`config.mk`:
```
export PLATFORM = asap7
export DESIGN_NAME = wb_byte_master
export DESIGN_NICKNAME = d
export VERILOG_FILES = /design/src/rtl/wb_byte_master.sv
export SDC_FILE = /design/constraint.sdc
export NUM_CORES = 1
export LEC_CHECK = 0
export BUFFER_PORTS_ARGS = -buffer_cell BUFx2_ASAP7_75t_R
export CAP_MARGIN = 20
export CORE_MARGIN = 3
export CORE_UTILIZATION = 45
export CORNER = WC
export CTS_BUF_LIST = BUFx2_ASAP7_75t_R
export CTS_CLUSTER_SIZE = 30
export DETAILED_ROUTE_END_ITERATION = 10
export PLACE_DENSITY = 0.63
export SETUP_SLACK_MARGIN = 30.0
export SYNTH_ARGS = -nofsm -noshare
export SYNTH_HDL_FRONTEND = slang
export SYNTH_SLANG_ARGS = --single-unit
```
`constraint.sdc`:
```
# times in ps, capacitances in fF
create_clock -name i_clk -period 1020 [get_ports i_clk]
set_input_delay 0 -clock i_clk [delete_from_list [all_inputs] [get_ports i_clk]]
set_output_delay 0 -clock i_clk [all_outputs]
set_load 2 [all_outputs]
```
`src/rtl/wb_byte_master.sv`:
```
// Byte-stream command decoder driving a single-beat pipelined Wishbone master.
// 'W'/'R' frames from the UART become one bus transaction each, answered with status/data bytes.
module wb_byte_master #(
  parameter int TIMEOUT_CYCLES = 1024,
  parameter int CNT_W          = 16
) (
  input  logic        i_clk,
  input  logic        i_rstn,
  input  logic [7:0]  i_rx_data,
  input  logic        i_rx_valid,
  output logic        o_rx_ready,
  output logic [7:0]  o_tx_data,
  output logic        o_tx_valid,
  input  logic        i_tx_ready,
  output logic        o_cyc,
  output logic        o_stb,
  output logic        o_we,
  output logic [31:0] o_addr,
  output logic [7:0]  o_wdata,
  output logic        o_sel,
  input  logic        i_stall,
  input  logic        i_ack,
  input  logic [7:0]  i_rdata,
  input  logic        i_err,
  output logic        o_busy
);

  localparam logic [7:0] CMD_WRITE = 8'h57;
  localparam logic [7:0] CMD_READ  = 8'h52;
  localparam logic [7:0] ST_OK     = 8'h06;
  localparam logic [7:0] ST_ERR    = 8'h15;
  localparam logic [7:0] ST_TMO    = 8'h54;
  localparam logic [7:0] ST_UNK    = 8'h3F;
  localparam logic [CNT_W-1:0] TO_LIM = CNT_W'(TIMEOUT_CYCLES);

  typedef enum logic [2:0] {
    S_IDLE, S_ADDR, S_DATA, S_REQ, S_WAIT, S_RSP_STAT, S_RSP_DATA
  } state_t;

  state_t           r_state;
  logic [31:0]      r_addr;
  logic [7:0]       r_wdata;
  logic             r_we;
  logic [7:0]       r_stat;
  logic [7:0]       r_rdata;
  logic [CNT_W-1:0] r_cnt;
  logic [1:0]       r_bcnt;
  logic             r_cyc;
  logic             r_stb;
  logic             r_rx_ready;
  logic             r_tx_valid;
  logic [7:0]       r_tx_data;
  logic             r_busy;

  state_t           w_next;
  logic [31:0]      w_addr;
  logic [7:0]       w_wdata;
  logic             w_we;
  logic [7:0]       w_stat;
  logic [7:0]       w_rdata;
  logic [CNT_W-1:0] w_cnt;
  logic [1:0]       w_bcnt;
  logic             w_rx_hs;
  logic             w_tx_hs;

  assign w_rx_hs = i_rx_valid && r_rx_ready;
  assign w_tx_hs = r_tx_valid && i_tx_ready;

  always_comb begin
    w_next  = r_state;
    w_addr  = r_addr;
    w_wdata = r_wdata;
    w_we    = r_we;
    w_stat  = r_stat;
    w_rdata = r_rdata;
    w_cnt   = r_cnt;
    w_bcnt  = r_bcnt;
    case (r_state)
      S_IDLE: begin
        if (w_rx_hs) begin
          w_bcnt = 2'd0;
          if (i_rx_data == CMD_WRITE) begin
            w_we   = 1'b1;
            w_next = S_ADDR;
          end else if (i_rx_data == CMD_READ) begin
            w_we   = 1'b0;
            w_next = S_ADDR;
          end else begin
            w_stat = ST_UNK;
            w_next = S_RSP_STAT;
          end
        end
      end
      S_ADDR: begin
        if (w_rx_hs) begin
          w_addr = {r_addr[23:0], i_rx_data};
          w_bcnt = r_bcnt + 2'd1;
          if (r_bcnt == 2'd3) begin
            w_cnt  = '0;
            w_next = r_we ? S_DATA : S_REQ;
          end
        end
      end
      S_DATA: begin
        if (w_rx_hs) begin
          w_wdata = i_rx_data;
          w_cnt   = '0;
          w_next  = S_REQ;
        end
      end
      S_REQ, S_WAIT: begin
        // A response only counts once the request has been accepted (no stall in REQ).
        w_cnt = r_cnt + 1'b1;
        if ((r_state == S_WAIT || !i_stall) && i_err) begin
          w_stat = ST_ERR;
          w_next = S_RSP_STAT;
        end else if ((r_state == S_WAIT || !i_stall) && i_ack) begin
          w_stat  = ST_OK;
          w_rdata = i_rdata;
          w_next  = S_RSP_STAT;
        end else if (r_cnt == TO_LIM) begin
          w_stat = ST_TMO;
          w_next = S_RSP_STAT;
        end else if (r_state == S_REQ && !i_stall) begin
          w_next = S_WAIT;
        end
      end
      S_RSP_STAT: begin
        if (w_tx_hs) begin
          w_next = (!r_we && r_stat == ST_OK) ? S_RSP_DATA : S_IDLE;
        end
      end
      S_RSP_DATA: begin
        if (w_tx_hs) begin
          w_next = S_IDLE;
        end
      end
      default: w_next = S_IDLE;
    endcase
  end

  // Every output is decoded from the next state so it leaves a flop.
  always_ff @(posedge i_clk) begin
    if (!i_rstn) begin
      r_state    <= S_IDLE;
      r_addr     <= '0;
      r_wdata    <= '0;
      r_we       <= 1'b0;
      r_stat     <= '0;
      r_rdata    <= '0;
      r_cnt      <= '0;
      r_bcnt     <= '0;
      r_cyc      <= 1'b0;
      r_stb      <= 1'b0;
      r_rx_ready <= 1'b1;
      r_tx_valid <= 1'b0;
      r_tx_data  <= '0;
      r_busy     <= 1'b0;
    end else begin
      r_state    <= w_next;
      r_addr     <= w_addr;
      r_wdata    <= w_wdata;
      r_we       <= w_we;
      r_stat     <= w_stat;
      r_rdata    <= w_rdata;
      r_cnt      <= w_cnt;
      r_bcnt     <= w_bcnt;
      r_cyc      <= (w_next == S_REQ) || (w_next == S_WAIT);
      r_stb      <= (w_next == S_REQ);
      r_rx_ready <= (w_next == S_IDLE) || (w_next == S_ADDR) || (w_next == S_DATA);
      r_tx_valid <= (w_next == S_RSP_STAT) || (w_next == S_RSP_DATA);
      r_busy     <= (w_next != S_IDLE);
      if (w_next == S_RSP_STAT) begin
        r_tx_data <= w_stat;
      end else if (w_next == S_RSP_DATA) begin
        r_tx_data <= w_rdata;
      end
    end
  end

  assign o_rx_ready = r_rx_ready;
  assign o_tx_data  = r_tx_data;
  assign o_tx_valid = r_tx_valid;
  assign o_cyc      = r_cyc;
  assign o_stb      = r_stb;
  assign o_sel      = r_stb;
  assign o_we       = r_we;
  assign o_addr     = r_addr;
  assign o_wdata    = r_wdata;
  assign o_busy     = r_busy;

endmodule

```
==> results of run 1 <==
==> cell usage in the layout (no fill, tap or decap), drive strengths merged, types with 12 or more instances in the layout <==
| master | count |
|---|---|
| BUF | 156 |
| DFFHQN | 91 |
| INV | 84 |
| OA211 | 44 |
| NAND2 | 41 |
| AND2 | 34 |
| AO21 | 32 |
| AND3 | 19 |
| OR2 | 15 |
| OA21 | 14 |
| OR4 | 12 |
==> logic make-up (layout without fill, tap and decap cells) <==
logic type	count (synthesis)	count (layout)	share of synthesized area [%]
buffers and inverters	159	241	14.6
AND/OR/NAND/NOR	154	154	21.9
XOR/XNOR	6	6	1.43
flip-flops	91	91	39.4
AO/OA/AOI/OAI	132	132	22.7
==> timing repair <==
item / in CTS / in global routing
hold buffers: 68 / 0
endpoints found under the hold margin: 47 / 0
resized for setup: 0 / 0
==> sequential cells by signal (all words and copies together) (netlist names), 2 cells and up <==
register,flops
o_addr,32
o_tx_data,8
o_wdata,8
r_bcnt,2
r_cnt,16
r_rdata,8
r_stat,8
r_state,3
==> cell type report <==
class / instances / area [µm²]
Tap cell: 88 / 2.57
Multi-Input combinational cell: 292 / 31.0
Fill cell: 815 / 69.3
Timing Repair Buffer: 146 / 10.6
Clock inverter: 6 / 0.700
Inverter: 79 / 3.48
Sequential cell: 91 / 26.5
Clock buffer: 10 / 0.729
==> critical path: cells and delay by family (launching register included) <==
kind / cells / cell delay [ps]
AOI/OAI and AO/OA: 6 / 394
buffers and inverters: 1 / 58
DFF: 1 / 134
==> layer usage <==
layer | track usage (%) | vias to the layer above
M3 | 10.7 | 233
M7 | 0 | -
M4 | 2.00 | 54
M5 | 2.05 | 0
M2 | 10.6 | 2551
M6 | 0 | 0
M1 | - | 1938
==> through the flow <==
step | power [mW] | util (%) | area [µm²]
3_3_place_gp | 0.163 | 47.8 | 69.3
6_report | 0.203 | 52.2 | 75.6
4_1_cts | 0.205 | 52.2 | 75.6
5_1_grt | 0.211 | 52.2 | 75.6
3_5_place_dp | 0.164 | 47.8 | 69.3
2_1_floorplan | 0.157 | - | 67.3
==> power by group <==
group | switching, mW | internal, mW
sequential | 0.00464 | 0.0959
combinational | 0.0319 | 0.0301
clock | 0.0292 | 0.0103
total | 0.0657 | 0.136
==> worst paths after layout <==
kind,end,slack [ps]
setup / recovery,o_tx_data[4],408
hold / removal,r_rdata[1],10
setup reg to reg,o_tx_data[4],408
hold reg to reg,r_cnt[15],103
==> summary.md, run 1 <==
| Metric | Value |
|---|---|
| Max Fclk | `1630 MHz` |
| Syn Nets | `565` |
| Synth cell count leaders | `91 x DFFHQNx1, 77 x INVx1, 67 x BUFx2` |
| Die Area | `332 µm²` |
| Antenna cell count | `0` |
| Clock Path Buffers | `2` |
| Worst-Margin Slew | `241 ps` |
| Post-synth top area share | `39.4%` |
| Setup Skew | `12.7 ps` |
| Status | `finished clean` |
| Leakage power | `1000 nW` |
| Synth area leaders | `DFFHQNx1 39%, OA211x2 7.6%, BUFx2 7.3%` |
| DR vias/cell | `6.71` |
| 1st-iter DRT viols | `147` |
| Crit path max-delay cell type | `AO221x1` |
| Setup total negative slack | `0 ps` |
| M4 wire length | `124 µm` |
| Clk sink count | `91` |
| Top Metal Used | `M5` |
| Crit path required time | `1105 ps` |
| Final net count | `642` |
| Max-Cap Viols | `0` |
| Post-synthesis sequential area ratio | `39.4%` |
| CP peak stage delay | `144 ps` |
| # rows | `44` |
| Most used cell, CP | `AO221x1` |
| # DRC | `0` |
| Hold path cells | `5` |
| Congestion Overflow GR | `0` |
| Clock-pin slew on the worst setup and hold paths | `70 ps` |
| Hold crit path type | `input port to register` |
| Period Utilization, post-route | `60.0%` |
| WP data arrival | `697 ps` |
| Reg2Reg Depth | `7` |
| Final WL | `1450 µm` |
| Async SR Flop Fraction | `0%` |
| Maximum vdd drop | `0.704 mV` |
| GP Congestion | `0.539` |
| Via Count | `4776` |
| Rel. slew slack | `24.7%` |
| Number of port buffers | `77` |
| Worst Setup End Kind | `register` |
| Die X | `18.2 µm` |
| Cell taking the most area after synthesis | `DFFHQNx1` |
| H-tree depth | `3` |
| Syn Area/Cell | `0.124 µm²` |
| R2r startpoint | `r_state[2]` |
| First-pass GRT wire length | `2230 µm` |
| Count of different cell masters after synthesis | `40` |
| Share of cells above drive strength 1 | `46.6%` |
| Synth warn | `1` |
| Worst path cell trace | `INVx2 > AO32x1 > AO221x1 > AO31x2 > AO221x1 > OA21x2 > AO22x1` |
| DIE HEIGHT | `18.2 µm` |
| Max Transition Viols Final | `0` |
| Total CTS buffers | `9` |
| Drt pass-1 iters | `4` |
| Critical-path maximum fanout | `18` |
| Number of global-route vias before repair | `4532` |
| Final ANT Viol Nets | `0` |
| Synth Instances | `542` |
| PD cells | `2680 nW/µm²` |
| Hold_ws | `9.89 ps` |
| Largest net degree at the start of global routing | `44` |
| Final Hold Viols | `0` |
| Final Non-Filler Cells | `712` |
| Inst Count DP | `628` |
| CTS tree | `done` |
| Main synth FF type | `DFFHQNx1` |
| Worst Hold Launch | `i_rdata[1]` |
| Yosys reg bits | `91` |
| WL/cell | `2.03 µm` |
| Routed wl M3 | `695 µm` |
| Cell with the most instances after synthesis | `DFFHQNx1` |
| Worst setup margin | `408 ps` |
| Core area | `145 µm²` |
| Initial Util | `46.4%` |
| GRT Total Usage | `5.22%` |
| Area grow syn2layout | `12.4%` |
| Io pins | `78` |
| Critical path class | `register to register` |
| Startpoint Class | `register` |
| Setup Viol. Count Final | `0` |
| Clk Latency, worst-skew pair | `107 ps` |
| RSZ-0062 raised after global routing | `no` |
| # Post-CTS Setup Buffers | `0` |
| Clock Tree Root | `BUFx2` |
| CP startpoint | `r_state[2]` |
| HPWL Detailed | `1040 µm` |
| Wl on M2 | `552 µm` |
| Post-synthesis cell area | `67.3 µm²` |
| Fin crit period | `612 ps` |
| Pre-CTS WS | `417 ps` |
No activity file was read; power rests on OpenSTA's default activity.
==> inputs of run 2 (changes only) <==
- PLACE_DENSITY: 0.63 -> 0.65
- clock period: 1020 -> 538 ps (I/O delays scaled with it)
==> run 2 against run 1 <==
  * Global-route usage up 0.14 points
  * Utilization up 1.6 points
  * Non-clock buffer count up 31
  * Critical path depth unchanged
  * Largest cell class unchanged
==> summary.md, run 2 (synthesized netlist as in run 1, its figures left out) <==
| Metric | Value |
|---|---|
| Fin crit period | `500 ps` |
| Critical-path maximum fanout | `10` |
| 1st-iter DRT viols | `131` |
| Die Area | `332 µm²` |
| Final Hold Viols | `0` |
| CP Depth | `7` |
| Total CTS buffers | `9` |
| Clock power share | `17.9%` |
| Max Transition Viols Final | `0` |
| Worst Setup End Kind | `register` |
| Fin util | `53.8%` |
| Maximum vdd drop | `1.24 mV` |
| Drt pass-1 iters | `4` |
| Number of port buffers | `77` |
| RSZ-0062 raised after global routing | `no` |
| Routed wl M3 | `701 µm` |
| Rel. slew slack | `35.0%` |
| Share of cells above drive strength 1 | `49.4%` |
| Antenna cell count | `0` |
| Crit path max-delay cell type | `DFFHQNx2` |
| Via Count | `4903` |
| Reg power frac | `48.8%` |
| Leakage power | `1060 nW` |
| Congestion Overflow GR | `0` |
| Setup total negative slack | `0 ps` |
| Final WL | `1490 µm` |
| Critical path class | `register to register` |
| WL/cell | `2.00 µm` |
| CP peak stage delay | `131 ps` |
| Clock Path Buffers | `2` |
| # rows | `44` |
| DR vias/cell | `6.61` |
| Switch share | `31.9%` |
| Max-Cap Viols | `0` |
| Largest net degree at the start of global routing | `55` |
| Commonest non-fill, non-tap cell in the layout | `BUFx2` |
| Setup Skew | `10.4 ps` |
| Most frequent cells in the layout | `179 x BUFx2, 90 x DFFHQNx1, 77 x INVx1` |
| M4 wire length | `137 µm` |
| Number of global-route vias before repair | `4588` |
| CTS tree | `done` |
| HPWL Detailed | `1070 µm` |
| Clock-pin slew on the worst setup and hold paths | `62 ps` |
| # DRC | `0` |
| Worst-Margin Slew | `208 ps` |
| Clk Latency, worst-skew pair | `107 ps` |
| GP Congestion | `0.599` |
| Worst path cell trace | `BUFx2 > AO32x1 > NOR2x1 > AO21x2 > AND4x2 > AO21x2 > AO32x1` |
| Filler cell count | `772` |
| Core area | `145 µm²` |
| Clock Tree Root | `BUFx2` |
| Status | `finished clean` |
| Die X | `18.2 µm` |
| Startpoint Class | `register` |
| Initial Util | `46.4%` |
| Setup Viol. Count Final | `0` |
| Max reg flops | `32` |
| Area grow syn2layout | `15.8%` |
| GRT Total Usage | `5.36%` |
| H-tree depth | `3` |
| Wl on M2 | `562 µm` |
| Comb pwr share | `33.3%` |
| Final net count | `673` |
| Worst Path Buf+Inv | `1` |
| Reg2Reg Depth | `7` |
| DIE HEIGHT | `18.2 µm` |
| Final ANT Viol Nets | `0` |
| Hold path cells | `5` |
| Sequential cell area | `26.6 µm²` |
| Hold crit path type | `input port to register` |
| Sw power | `0.123 mW` |
| Io pins | `78` |
| WP data arrival | `583 ps` |
| Pint | `0.263 mW` |
| Crit path required time | `621 ps` |
| Clk sink count | `91` |
| Multi-input gate area | `31.0 µm²` |
| Delay-heaviest family, CP | `compound AO/OA/AOI/OAI gates` |
| PD cells | `4970 nW/µm²` |
| Max Fclk | `2000 MHz` |
| Period Utilization, post-route | `93.0%` |
| First-pass GRT wire length | `2270 µm` |
==> run 2: path summary, 6_finish.rpt <==
path | from | endpoint | slack [ps]
min | i_rstn | r_state[0] | 10
max reg2reg | r_state[1] | o_tx_data[6] | 38
min reg2reg | r_rdata[5] | r_rdata[5] | 93
max | r_state[1] | o_tx_data[6] | 38
==> run 2: area by class of cell <==
cell class              instances  area share [%]
multi-input cells             292            39.8
clock inverters                 5           0.468
well taps                      88            3.29
clock buffers                  10           0.935
flip-flops and latches         91            34.1
repair buffers                177            17.0
inverters                      79            4.49
==> run 2: what timing repair did <==
item,CTS,global route
hold endpoints to repair,46,5
hold buffers,58,4
setup buffers,1,22
pin swaps,1,3
endpoints found under the setup margin,9,10
resized for setup,1,4
==> run 2: through the flow <==
step / instances / instance area, µm² / power (mW) / hold slack, ps / setup slack (ps)
after detailed placement: 642 / 70.4 / 0.312 / 56.7 / 14.6
after global placement: 642 / 70.4 / 0.311 / 56.7 / 27.8
after CTS: 716 / 75.9 / 0.383 / 0.0902 / 30.6
after global routing: 742 / 77.9 / 0.402 / 0.418 / 29.3
final: 742 / 77.9 / 0.387 / 9.80 / 37.7
after floorplan: 542 / 67.3 / 0.297 / 40.5 / 8.98
==> run 2: worst reg2reg max path: cells and delay by family, from the launching register on <==
kind                   cells  stage delay [ps]
DFF                        1              131
AOI/OAI and AO/OA          4              204
and+or+nand+nor            2               96
buffers and inverters      1               47
==> run 2: routing by layer <==
layer  track usage, %  vias to the layer above  share of wire [%]
M5               2.20                        2                5.6
M3               10.5                      229                 47
M2               11.1                     2608                 38
M6                  0                        2              0.067
M4               2.32                       63                9.2
M7                  0                        -                  0
M1                  -                     1999                  -
==> run 2: power by group through the flow <==
| stage | sequential, mW | clock [mW] | combinational, mW |
|---|---|---|---|
| floorplan | 0.196 | 0 | 0.101 |
| global placement | 0.196 | 0 | 0.114 |
| detailed placement | 0.197 | 0 | 0.115 |
| CTS | 0.190 | 0.0705 | 0.122 |
| global route | 0.190 | 0.0753 | 0.136 |
| finish | 0.189 | 0.0694 | 0.129 |
==> inputs of run 3 (changes only) <==
- CELL_PAD_IN_SITES_DETAIL_PLACEMENT: default -> 0
- CELL_PAD_IN_SITES_GLOBAL_PLACEMENT: default -> 1
- CORE_UTILIZATION: 45 -> 42
- PLACE_DENSITY: 0.65 -> 0.76
==> run 3 against run 2 <==
  * Combinational power about the same
  * Critical path depth rose by 1
  * Global-route usage is 0.11 points lower
  * Final cell count increased by 0.81%
  * First-iteration DRC count is 3.8% higher
  * Utilization decreased by 3.4 points
  * Non-clock buffer count increased by 1
  * Clock power grew 19%
  * Worst setup slack worse by 9.8 ps
  * Sequential cell count is the same
  * Largest cell class unchanged
==> summary.md, run 3 (synthesized netlist as in run 1, its figures left out) <==
| Metric | Value |
|---|---|
| Die Area | `348 µm²` |
| Worst-Margin Slew | `128 ps` |
| Commonest non-fill, non-tap cell in the layout | `BUFx2` |
| Drt pass-1 iters | `4` |
| Share of cells above drive strength 1 | `50.0%` |
| HPWL Detailed | `1090 µm` |
| R2r setup slk | `28 ps` |
| PD cells | `5090 nW/µm²` |
| Crit path required time | `624 ps` |
| Critical path class | `register to register` |
| Clock Path Buffers | `2` |
| Max Transition Viols Final | `0` |
| Rel. slew slack | `59.9%` |
| Leakage power | `1070 nW` |
| Final net count | `674` |
| # rows | `46` |
| Maximum vdd drop | `1.36 mV` |
| Area grow syn2layout | `17.3%` |
| Critical-path maximum fanout | `7` |
| Max Fclk | `1960 MHz` |
| Setup Viol. Count Final | `0` |
| Final WL | `1520 µm` |
| Worst Setup End Kind | `register` |
| Number of global-route vias before repair | `4668` |
| Congestion Overflow GR | `0` |
| Die X | `18.7 µm` |
| Most frequent cells in the layout | `174 x BUFx2, 91 x DFFHQNx1, 77 x INVx1` |
| Antenna cell count | `0` |
| GRT Total Usage | `5.25%` |
| First-pass GRT wire length | `2360 µm` |
| WL/cell | `2.03 µm` |
| Via Count | `4912` |
| 1st-iter DRT viols | `136` |
| Largest net degree at the start of global routing | `44` |
| Clk sink count | `91` |
| Clock-pin slew on the worst setup and hold paths | `77 ps` |
| CTS tree | `done` |
| Routed wl M3 | `723 µm` |
| Period Utilization, post-route | `94.8%` |
| Fin util | `50.3%` |
| Clk Latency, worst-skew pair | `110 ps` |
| Wl on M2 | `593 µm` |
| Hold path cells | `5` |
| Total CTS buffers | `9` |
| M4 wire length | `131 µm` |
| Worst path cell trace | `AND2x2 > AO32x1 > OR4x1 > OR4x1 > AND4x2 > AOI211x1 > BUFx6f > AO32x1` |
| Initial Util | `42.9%` |
| Worst Path Buf+Inv | `1` |
| Clock Tree Root | `BUFx2` |
| WP data arrival | `596 ps` |
| Startpoint Class | `register` |
| Reg2Reg Depth | `8` |
| Status | `finished clean` |
| Max reg flops | `32` |
| Setup total negative slack | `0 ps` |
| CP Depth | `8` |
| Crit path max-delay cell type | `DFFHQNx1` |
| Final Hold Viols | `0` |
| DIE HEIGHT | `18.7 µm` |
| Core area | `157 µm²` |
| Number of port buffers | `77` |
| Setup Skew | `11.4 ps` |
| Max-Cap Viols | `0` |
| Delay-heaviest family, CP | `simple AND/OR/NAND/NOR gates` |
| Io pins | `78` |
| Final ANT Viol Nets | `0` |
| H-tree depth | `3` |
| Hold crit path type | `input port to register` |
| Fin crit period | `510 ps` |
| GP Congestion | `0.578` |
| DR vias/cell | `6.57` |
| RSZ-0062 raised after global routing | `yes` |
| CP peak stage delay | `116 ps` |
| # DRC | `0` |
[run 3: worst reg2reg max path, stage delays in order (launching register included)]
cell      delay (ps)
DFFHQNx1         116
AND2x2            47
AO32x1            52
OR4x1             58
OR4x1             67
AND4x2            38
AOI211x1          34
BUFx6f            39
AO32x1            37
[run 3: power by group]
group,switching (mW),internal (mW),total [mW]
Clock,0.0617,0.0212,0.0829
Combinational,0.0646,0.0639,0.129
Sequential,0.00749,0.182,0.190
[run 3: layer usage]
metal / global-route usage, % / share of wire [%] / up-vias
M1: - / - / 2002
M2: 11.1 / 39 / 2617
M3: 10.4 / 48 / 235
M4: 2.04 / 8.6 / 58
M5: 1.93 / 4.5 / 0
M6: 0 / 0 / 0
M7: 0 / 0 / -
[run 3: worst paths after layout]
path                  end         start
max reg2reg  o_tx_data[1]    r_state[0]
max          o_tx_data[1]    r_state[0]
min reg2reg     r_bcnt[1]     r_bcnt[0]
min            o_wdata[7]  i_rx_data[7]
[run 3: per-stage QoR]
| step | total power [mW] | hold slack [ps] | area [µm²] | setup slack (ps) | std cells |
|---|---|---|---|---|---|
| after floorplan | 0.297 | 40.5 | 67.3 | 8.98 | 542 |
| after global placement | 0.311 | 56.8 | 70.6 | 28.1 | 646 |
| after detailed placement | 0.313 | 57.1 | 70.6 | 15.8 | 646 |
| after CTS | 0.403 | 0.539 | 78.4 | 31.2 | 745 |
| after global routing | 0.418 | 1.83 | 79.0 | 13.0 | 748 |
| final | 0.402 | 11.7 | 79.0 | 27.9 | 748 |
[run 3: final cells by class]
cell class,instances,area (µm²)
tap,92,2.68
multi-input combinational,292,31.3
sequential,91,26.5
fill,877,78.0
timing repair buffer,178,13.4
clock inverter,7,0.962
clock buffer,9,0.656
inverter,79,3.48
[run 3: repair_timing]
action | in CTS | in global routing
hold endpoints to repair | 47 | 1
pin swaps | 6 | 6
setup buffers | 17 | 2
gates resized for setup | 1 | 10
hold buffers | 66 | 1
endpoints found under the setup margin | 8 | 15
